--- src/rtl/fifo_burst_reader.sv ---
// fifo_burst_reader: reads a burst of `len` words from a first-word-fall-through FIFO
// and presents them on a valid/ready stream through a 2-entry output buffer.
//
// Ports:
//   clk, rst            clock, synchronous active-high reset
//   start, len          burst request and word count (sampled in IDLE only)
//   abort               cancel the current burst, flush the buffer, no done pulse
//   fifo_empty          FIFO empty flag
//   fifo_rd_data        FIFO head word (valid while fifo_empty=0)
//   fifo_rd             FIFO pop strobe
//   m_valid, m_ready    stream handshake
//   m_data, m_last      stream word and end-of-burst marker
//   busy                burst in progress (RUN or DRAIN)
//   done                one-cycle pulse after the last word is accepted
module fifo_burst_reader #(
    parameter int unsigned DATA_WIDTH = 16,
    parameter int unsigned LEN_WIDTH  = 8
) (
    input  logic                  clk,
    input  logic                  rst,
    input  logic                  start,
    input  logic [LEN_WIDTH-1:0]  len,
    input  logic                  abort,
    input  logic                  fifo_empty,
    input  logic [DATA_WIDTH-1:0] fifo_rd_data,
    output logic                  fifo_rd,
    output logic                  m_valid,
    input  logic                  m_ready,
    output logic [DATA_WIDTH-1:0] m_data,
    output logic                  m_last,
    output logic                  busy,
    output logic                  done
);

    localparam int unsigned OCC_W = 2;

    typedef enum logic [1:0] {
        ST_IDLE  = 2'd0,
        ST_RUN   = 2'd1,
        ST_DRAIN = 2'd2
    } state_t;

    state_t                r_state;
    state_t                w_state_nxt;
    logic [OCC_W-1:0]      r_occ;
    logic [LEN_WIDTH-1:0]  r_rd_left;
    logic [LEN_WIDTH-1:0]  r_out_left;
    logic [DATA_WIDTH-1:0] r_buf0;
    logic [DATA_WIDTH-1:0] r_buf1;
    logic                  r_done;

    logic w_kill;
    logic w_load;
    logic w_fill;
    logic w_pop;
    logic w_last_pop;

    // Control strobes; abort (and rst for the external pop) dominate everything else.
    always_comb begin
        w_kill     = abort && (r_state != ST_IDLE);
        w_load     = (r_state == ST_IDLE) && start && (len != '0);
        // Fill decision depends only on occupancy, never on m_ready.
        w_fill     = (r_state == ST_RUN) && !fifo_empty && (r_rd_left != '0)
                     && (r_occ < OCC_W'(2)) && !w_kill && !rst;
        w_pop      = (r_occ != '0) && m_ready && !w_kill;
        w_last_pop = (r_state == ST_DRAIN) && w_pop && (r_out_left == LEN_WIDTH'(1));
    end

    // Next-state logic.
    always_comb begin
        w_state_nxt = r_state;
        case (r_state)
            ST_IDLE:  if (w_load) w_state_nxt = ST_RUN;
            ST_RUN:   if (w_fill && (r_rd_left == LEN_WIDTH'(1))) w_state_nxt = ST_DRAIN;
            ST_DRAIN: if (w_last_pop) w_state_nxt = ST_IDLE;
            default:  w_state_nxt = ST_IDLE;
        endcase
        if (w_kill) begin
            w_state_nxt = ST_IDLE;
        end
    end

    // State register.
    always_ff @(posedge clk) begin
        if (rst) begin
            r_state <= ST_IDLE;
        end else begin
            r_state <= w_state_nxt;
        end
    end

    // Counters, output buffer and done pulse.
    always_ff @(posedge clk) begin
        if (rst) begin
            r_occ      <= '0;
            r_rd_left  <= '0;
            r_out_left <= '0;
            r_buf0     <= '0;
            r_buf1     <= '0;
            r_done     <= 1'b0;
        end else begin
            r_done <= w_last_pop;
            if (w_kill) begin
                r_occ      <= '0;
                r_rd_left  <= '0;
                r_out_left <= '0;
            end else begin
                if (w_load) begin
                    r_rd_left  <= len;
                    r_out_left <= len;
                end else begin
                    if (w_fill) r_rd_left  <= r_rd_left - LEN_WIDTH'(1);
                    if (w_pop)  r_out_left <= r_out_left - LEN_WIDTH'(1);
                end
                case ({w_fill, w_pop})
                    2'b10: begin
                        if (r_occ == '0) r_buf0 <= fifo_rd_data;
                        else             r_buf1 <= fifo_rd_data;
                        r_occ <= r_occ + OCC_W'(1);
                    end
                    2'b01: begin
                        r_buf0 <= r_buf1;
                        r_occ  <= r_occ - OCC_W'(1);
                    end
                    // Fill only happens with occupancy 1 here, so the new word becomes head.
                    2'b11: r_buf0 <= fifo_rd_data;
                    default: ;
                endcase
            end
        end
    end

    assign fifo_rd = w_fill;
    assign m_valid = (r_occ != '0);
    assign m_data  = r_buf0;
    assign m_last  = (r_occ != '0) && (r_out_left == LEN_WIDTH'(1));
    assign busy    = (r_state != ST_IDLE);
    assign done    = r_done;

endmodule

--- config.mk ---
export PLATFORM = asap7
export DESIGN_NAME = fifo_burst_reader
export DESIGN_NICKNAME = d
export VERILOG_FILES = /design/src/rtl/fifo_burst_reader.sv
export SDC_FILE = /design/constraint.sdc
export NUM_CORES = 1
export LEC_CHECK = 0
export BUFFER_PORTS_ARGS = -buffer_cell BUFx4_ASAP7_75t_R
export CAP_MARGIN = 0
export CORE_ASPECT_RATIO = 1.1
export CORE_MARGIN = 1
export CORE_UTILIZATION = 56
export CORNER = BC
export DETAILED_ROUTE_END_ITERATION = 12
export PLACE_DENSITY = 0.81
export SYNTH_ARGS = -nofsm -noshare
export SYNTH_HDL_FRONTEND = slang
export SYNTH_SLANG_ARGS = --single-unit
--- constraint.sdc ---
# times in ps, capacitances in fF
create_clock -name clk -period 220 [get_ports clk]
set_input_delay 44 -clock clk [delete_from_list [all_inputs] [get_ports clk]]
set_output_delay 44 -clock clk [all_outputs]
set_load 5 [all_outputs]
==> metrics.yaml, run 1 <==
grt_start_max_net_pins: 33
complex_gate_fraction_of_the_synthesized_area_pct: 23.8
final_core_util_pct: 74.3
htree_num_levels: 2
slew_violations: 0
crit_arrival_ps: 253
post_layout_nonfiller_instances: 429
initial_core_util_pct: 58.3
core-area_um2: 65.1
area_of_the_mapped_netlist_um2: 38.0
port_bufs: 50
cts_sinks: 53
max_clock_freq_mhz: 4590
endpoint_kind: "flop"
drive_above_1_share_pct: 46.6
timing.max_slew.rel_slack_pct: 76.0
ctsHoldBuffers: 0
clk_pin_slew_worst_setup_hold_paths_ps: 39
synthesis.instances: 289
total_power_per_unit_cell_area_nw_per_um2: 16800
async_flop_share_pct: 0
cpLargestDelayFamily: "buffers and inverters"
design.die.area_um2: 105
synth.ff_latch_count: 53
path_cells: "BUFx3, BUFx3, NAND2x2, AOI211x1, BUFx6f, NAND3x1, XOR2x2, AO32x1"
detailedPlacementHpwl_um: 522
synth_top_area_cell: "DFFHQNx1_ASAP7_75t_R"
cp_slowest_stage_delay_ps: 45
synthDominantCellAreaShare_pct: 40.7
report.final.setup_viol: 0
cts_tree: "built"
worst_path_most_repeated_cell: "BUFx3_ASAP7_75t_R"
dpl_cell_area_um2: 45.3
place_inst: 404
yosysMostFrequentCell: "DFFHQNx1_ASAP7_75t_R"
syn_area_per_cell_um2: 0.131
detail_route.vias_per_cell: 6.73
drt_pre_antenna_iters: 3
path_max_fanout: 12
route.detailed.drc: 0
path_buf_inv: 3
post_synth_most_frequent_cells: "DFFHQNx1_ASAP7_75t_R (53), NAND2x1_ASAP7_75t_R (38), INVx1_ASAP7_75t_R (32)"
fin_crit_ps: 218
cts-root-buf: "BUFx2_ASAP7_75t_R"
io_pins: 51
synth_xor_area_share_pct: 2.54
fp.dieW_um: 9.85
synthTopCellsByArea: "DFFHQNx1_ASAP7_75t_R (41%), NAND2x1_ASAP7_75t_R (8.8%), AO32x1_ASAP7_75t_R (7.1%)"
synth.yosys.seq_area_share_pct: 40.7
syn2layout_area_growth_pct: 27.4
final_antenna_net_count: 0
first_global_vias: 2698
detail_route.wirelength.m2_um: 273
grt_pass1_wl_mm: 1.19
routabilityCongestion: 0.518
placementRows: 31
dr_wl_m4_um: 63
synthAdderAreaFrac_pct: 0
run_status: "complete, no violations"
antenna_fix_cells: 0
drt_iter0_drc: 67
vias: 2889
detail_route.wl_per_cell_um: 1.69
finalClockSkew_ps: 5.09
hold_viol_final: 0
yosys_most_used_dff: "DFFHQNx1_ASAP7_75t_R"
overflow: 0
crit_slowest_cell: "DFFHQNx1_ASAP7_75t_R"
setup.worst_path.class: "flop to flop"
finalInstanceArea_um2: 48.4
synth_simple_gate_area_share_pct: 25.4
max-clock-path-buffers: 2
grt.total_usage_pct: 8.64
ys_types: 30
net_total_in_the_final_layout: 396
largest_family_of_logic_cells_by_synthesized_area: "simple AND/OR/NAND/NOR gates"
leakagePower_nw: 34.8
post_detailed_routing_wire_length_um: 727
worstPathRequired_ps: 255
ys_warn_count: 1
postSynthNetCount: 319
hold_path_class: "primary input to flop"
cts_buf_count: 5
max_slew.worst_pin.slew_ps: 76.7
max_cap_viol_count: 0
final.period_utilization_pct: 99.1
later_pin_clock_latency_in_the_skew_report_ps: 45
floorplan.die.height_um: 10.6
wire_length_on_m3_um: 367
vdd_ir_drop_max_uv: 8770
startpoint_type: "flop"
worst register-to-register path, stage by stage (launching register included):
cell and delay, ps:
DFFHQNx1_ASAP7_75t_R 45, BUFx3_ASAP7_75t_R 18, BUFx3_ASAP7_75t_R 16, NAND2x2_ASAP7_75t_R 11, AOI211x1_ASAP7_75t_R 25, BUFx6f_ASAP7_75t_R 24, NAND3x1_ASAP7_75t_R 23, XOR2x2_ASAP7_75t_R 27
AO32x1_ASAP7_75t_R 17
cell families (layout without fill, tap and decap cells):
logic type      count (synthesis)  after routing
flops                          53             53
buf+inv                        48            126
compound gates                 80             80
xor+xnor                        6              6
simple gates                  102            102
metal layers:
layer  vias to the layer above  GRT usage (%)  part of all wire (%)
M6                           0              0                     0
M7                           -              0                     0
M5                           0           2.70                   3.2
M2                        1516           17.9                    38
M4                          32           2.80                   8.7
M1                        1169              -                     -
M3                         172           18.4                    50
cell usage in the layout, fill, tap and decap left out, types with 2 or more instances in the layout:
cell and n:
XNOR2x2_ASAP7_75t_R 5, OA21x2_ASAP7_75t_R 12, NOR2x1_ASAP7_75t_R 5, AO32x1_ASAP7_75t_R 23, NOR3x1_ASAP7_75t_R 2, DFFHQNx1_ASAP7_75t_R 52, OR3x1_ASAP7_75t_R 3, NAND2x2_ASAP7_75t_R 3
BUFx6f_ASAP7_75t_R 5, OR5x1_ASAP7_75t_R 2, AND4x2_ASAP7_75t_R 2, OA211x2_ASAP7_75t_R 19, AND3x1_ASAP7_75t_R 7, OR4x1_ASAP7_75t_R 2, AND2x2_ASAP7_75t_R 11, BUFx3_ASAP7_75t_R 32
AOI211x1_ASAP7_75t_R 4, INVx1_ASAP7_75t_R 30, OR2x2_ASAP7_75t_R 18, OAI21x1_ASAP7_75t_R 2, NAND2x1_ASAP7_75t_R 36, AO21x1_ASAP7_75t_R 13, BUFx2_ASAP7_75t_R 5, AND4x1_ASAP7_75t_R 6
INVx2_ASAP7_75t_R 2, BUFx4_ASAP7_75t_R 48, AOI21x1_ASAP7_75t_R 6
final timing paths:
path | cells after the start | slack (ps) | start | endpoint
min reg2reg | 2 | 45 | m_data[0] | m_data[0]
max reg2reg | 8 | 2 | r_state[1] | r_out_left[7]
max | 8 | 2 | r_state[1] | r_out_left[7]
min | 2 | 18 | len[3] | r_out_left[3]
sequential cells by signal, summed over array words and instances (netlist names):
name / cells
done: 1
r_out_left: 8
r_rd_left: 8
m_data: 16
r_occ: 2
r_buf1: 16
r_state: 2
what timing repair did:
item,CTS,global route
resized for setup,10,3
endpoints found under the setup margin,2,3
pin swaps,4,4
endpoints found under the hold margin,0,0
setup buffers,13,4
per-stage QoR:
| step | hold slack [ps] | setup TNS, ps | power [mW] | setup slack (ps) |
|---|---|---|---|---|
| finish | 18.1 | 0 | 0.810 | 2.02 |
| global route | 16.8 | -1.31 | 0.828 | -1.31 |
| CTS | 18.2 | 0 | 0.808 | 1.20 |
| detailed placement | 43.3 | -23.8 | 0.550 | -3.02 |
| global placement | 43.0 | -3.00 | 0.549 | -0.704 |
| floorplan | 49.2 | 0 | 0.507 | 0.515 |
area by class of cell:
type / instances / area (um^2)
Clock buffer: 7 / 1.04
Clock inverter: 1 / 0.117
Fill cell: 333 / 16.7
Inverter: 32 / 1.43
Multi-Input combinational cell: 188 / 20.0
Sequential cell: 53 / 15.5
Tap cell: 62 / 1.81
Timing Repair Buffer: 86 / 8.54
power breakdown:
group	switching [mW]	leakage, nW	internal (mW)
Combinational	0.0797	25.1	0.0888
Sequential	0.00660	8.75	0.380
Clock	0.127	1.00	0.128
Note: power is estimated with default switching activity, not from simulation.
==> inputs of run 2 (changes only) <==
--- a/config.mk
+++ b/config.mk
@@ -8,11 +8,9 @@
 export BUFFER_PORTS_ARGS = -buffer_cell BUFx4_ASAP7_75t_R
 export CAP_MARGIN = 0
 export CORE_ASPECT_RATIO = 1.1
-export CORE_MARGIN = 1
-export CORE_UTILIZATION = 56
+export CORE_UTILIZATION = 35
 export CORNER = BC
 export DETAILED_ROUTE_END_ITERATION = 12
-export PLACE_DENSITY = 0.81
 export SYNTH_ARGS = -nofsm -noshare
 export SYNTH_HDL_FRONTEND = slang
 export SYNTH_SLANG_ARGS = --single-unit
==> metrics.yaml, run 2 (synthesis gave the netlist of run 1 again) <==
port_bufs: 50  # unchanged
path_buf_inv: 3  # unchanged
hold_path_class: "primary input to flop"
core-area_um2: 107  # +64%
startpoint_type: "flop"
vdd_ir_drop_max_uv: 4640  # -47%
grt_pass1_wl_mm: 1.27  # +6.8%
placementRows: 40  # +29%
slew_violations: 0  # unchanged
fin_crit_ps: 217  # -0.751 ps
worstPathRequired_ps: 176  # -79 ps
wire_length_on_m3_um: 374  # +1.9%
dr_wl_m4_um: 67  # +6.3%
place_inst: 424  # +5.0%
grt_start_max_net_pins: 33  # unchanged
fillerInstances: 560  # +68%
max-clock-path-buffers: 2  # unchanged
vias: 2833  # -1.9%
path_cells: "INVx2, AND5x2, NAND2x1, INVx1, BUFx6f"
drt_pre_antenna_iters: 3  # unchanged
finalClockSkew_ps: 3.94  # -1.15 ps
cpLargestDelayFamily: "flip-flops"
detailedPlacementHpwl_um: 572  # +9.5%
setup.worst_path.class: "flop to primary output"
leakagePower_nw: 34.6  # -0.60%
net_total_in_the_final_layout: 395  # -0.25%
htree_num_levels: 2  # unchanged
endpoint_kind: "primary output"
cts_tree: "built"
ctsHoldBuffers: 0  # unchanged
cts_sinks: 53  # unchanged
max_clock_freq_mhz: 4600  # +0.35%
final.period_utilization_pct: 98.7  # -0.34 points
drt_iter0_drc: 107  # +60%
cts-root-buf: "BUFx4_ASAP7_75t_R"
cts_buf_count: 5  # unchanged
first_global_vias: 2758  # +2.2%
report.power.total_mw: 0.801  # -1.2%
cp_slowest_stage_delay_ps: 47  # about the same
timing.max_slew.rel_slack_pct: 78.9  # +2.9 points
max_cap_viol_count: 0  # unchanged
finalInstanceArea_um2: 48.7  # +0.69%
initial_core_util_pct: 35.6  # -23 points
layout_common_cells: "BUFx4_ASAP7_75t_R (54), DFFHQNx1_ASAP7_75t_R (50), NAND2x1_ASAP7_75t_R (38)"
grt_setup_unrepaired: "true"
fp.dieW_um: 11.9  # +21%
crit_arrival_ps: 173  # -80 ps
floorplan.die.height_um: 12.9  # +22%
worst_reg2reg_path_endpoint: "r_buf1[15]"
overflow: 0  # unchanged
r2r-start: "r_state[1]"
run_status: "complete, no violations"
final_antenna_net_count: 0  # unchanged
setup.reg_to_reg.worst_slack_ps: 6  # +4 ps
report.final.setup_viol: 0  # unchanged
worst_r2r_path_depth: 7  # -1
grt.total_usage_pct: 6.36  # -2.3 points
most_common_library_cell_in_the_layout_ignoring_fill_and_taps: "BUFx4_ASAP7_75t_R"
clk_pin_slew_worst_setup_hold_paths_ps: 23  # -16 ps
total_power_per_unit_cell_area_nw_per_um2: 16400  # -1.9%
timing.hold.worst_endpoint: "r_out_left[3]"
crit_slowest_cell: "DFFHQNx2_ASAP7_75t_R"
path_max_fanout: 5  # -7
later_pin_clock_latency_in_the_skew_report_ps: 45  # about the same
min_delay_path_depth: 2  # unchanged
hold_viol_final: 0  # unchanged
io_pins: 51  # unchanged
worstSetupStartpoint: "r_state[0]"
post_detailed_routing_wire_length_um: 781  # +7.4%
antenna_fix_cells: 0  # unchanged
dpl_cell_area_um2: 46.1  # +1.8%
detail_route.wl_per_cell_um: 1.75  # +3.3%
timing.hold.worst.start: "len[3]"
syn2layout_area_growth_pct: 28.3
routabilityCongestion: 0.506  # -2.2%
post_layout_nonfiller_instances: 446  # +4.0%
design.die.area_um2: 154  # +47%
route.detailed.drc: 0  # unchanged
detail_route.vias_per_cell: 6.35  # -5.7%
max_slew.worst_pin.slew_ps: 67.4  # -9.29 ps
detail_route.wirelength.m2_um: 313  # +15%
drive_above_1_share_pct: 45.9  # -0.69 points
run 2: metal layers:
metal  share of wire, %  vias up  global-route usage [%]
M1                    -     1167                       -
M2                   40     1507                    14.3
M3                   48      127                    12.7
M4                  8.6       32                    2.18
M5                  3.3        0                    1.86
M6                    0        0                       0
M7                    0        -                       0
run 2: what timing repair did:
action                     4_1_cts  5_1_grt
pin swaps                        2        3
setup endpoints to repair        2       10
cloned                           0        1
gates resized for setup          8        2
setup buffers                   10        3
run 2: how the worst max path moves through the flow:
stage / end / cells after the start
CTS: fifo_rd / 5
floorplan: r_occ[1] / 6
global route: r_buf1[15] / 7
detailed placement: r_buf1[4] / 7
global placement: r_buf1[4] / 7
finish: fifo_rd / 5
run 2: per-stage QoR:
| stage | util, % | TNS (ps) | setup slack (ps) | hold slack, ps |
|---|---|---|---|---|
| 2_1_floorplan | - | 0 | 0.515 | 49.2 |
| 3_3_place_gp | 43.2 | -11.2 | -1.65 | 43.0 |
| 3_5_place_dp | 43.2 | -29.3 | -2.95 | 43.3 |
| 4_1_cts | 45.2 | 0 | 0.342 | 18.2 |
| 5_1_grt | 45.6 | -3.53 | -1.80 | 18.0 |
| 6_report | 45.6 | 0 | 2.77 | 19.1 |
run 2: area by class of cell:
type                    count  area [um^2]  area share (%)
multi-input cells         188         19.7            40.4
flip-flops and latches     53         15.5            31.8
repair buffers             85         8.65            17.8
inverters                  32         1.41            2.90
clock inverters             1       0.0729           0.150
clock buffers               7         1.06            2.19
well taps                  80         2.33            4.79
run 2: power breakdown:
part	internal (mW)	leakage [nW]	total, mW	switching (mW)
logic	0.0881	24.8	0.165	0.0771
clock network	0.129	0.973	0.249	0.121
registers	0.379	8.83	0.386	0.00733
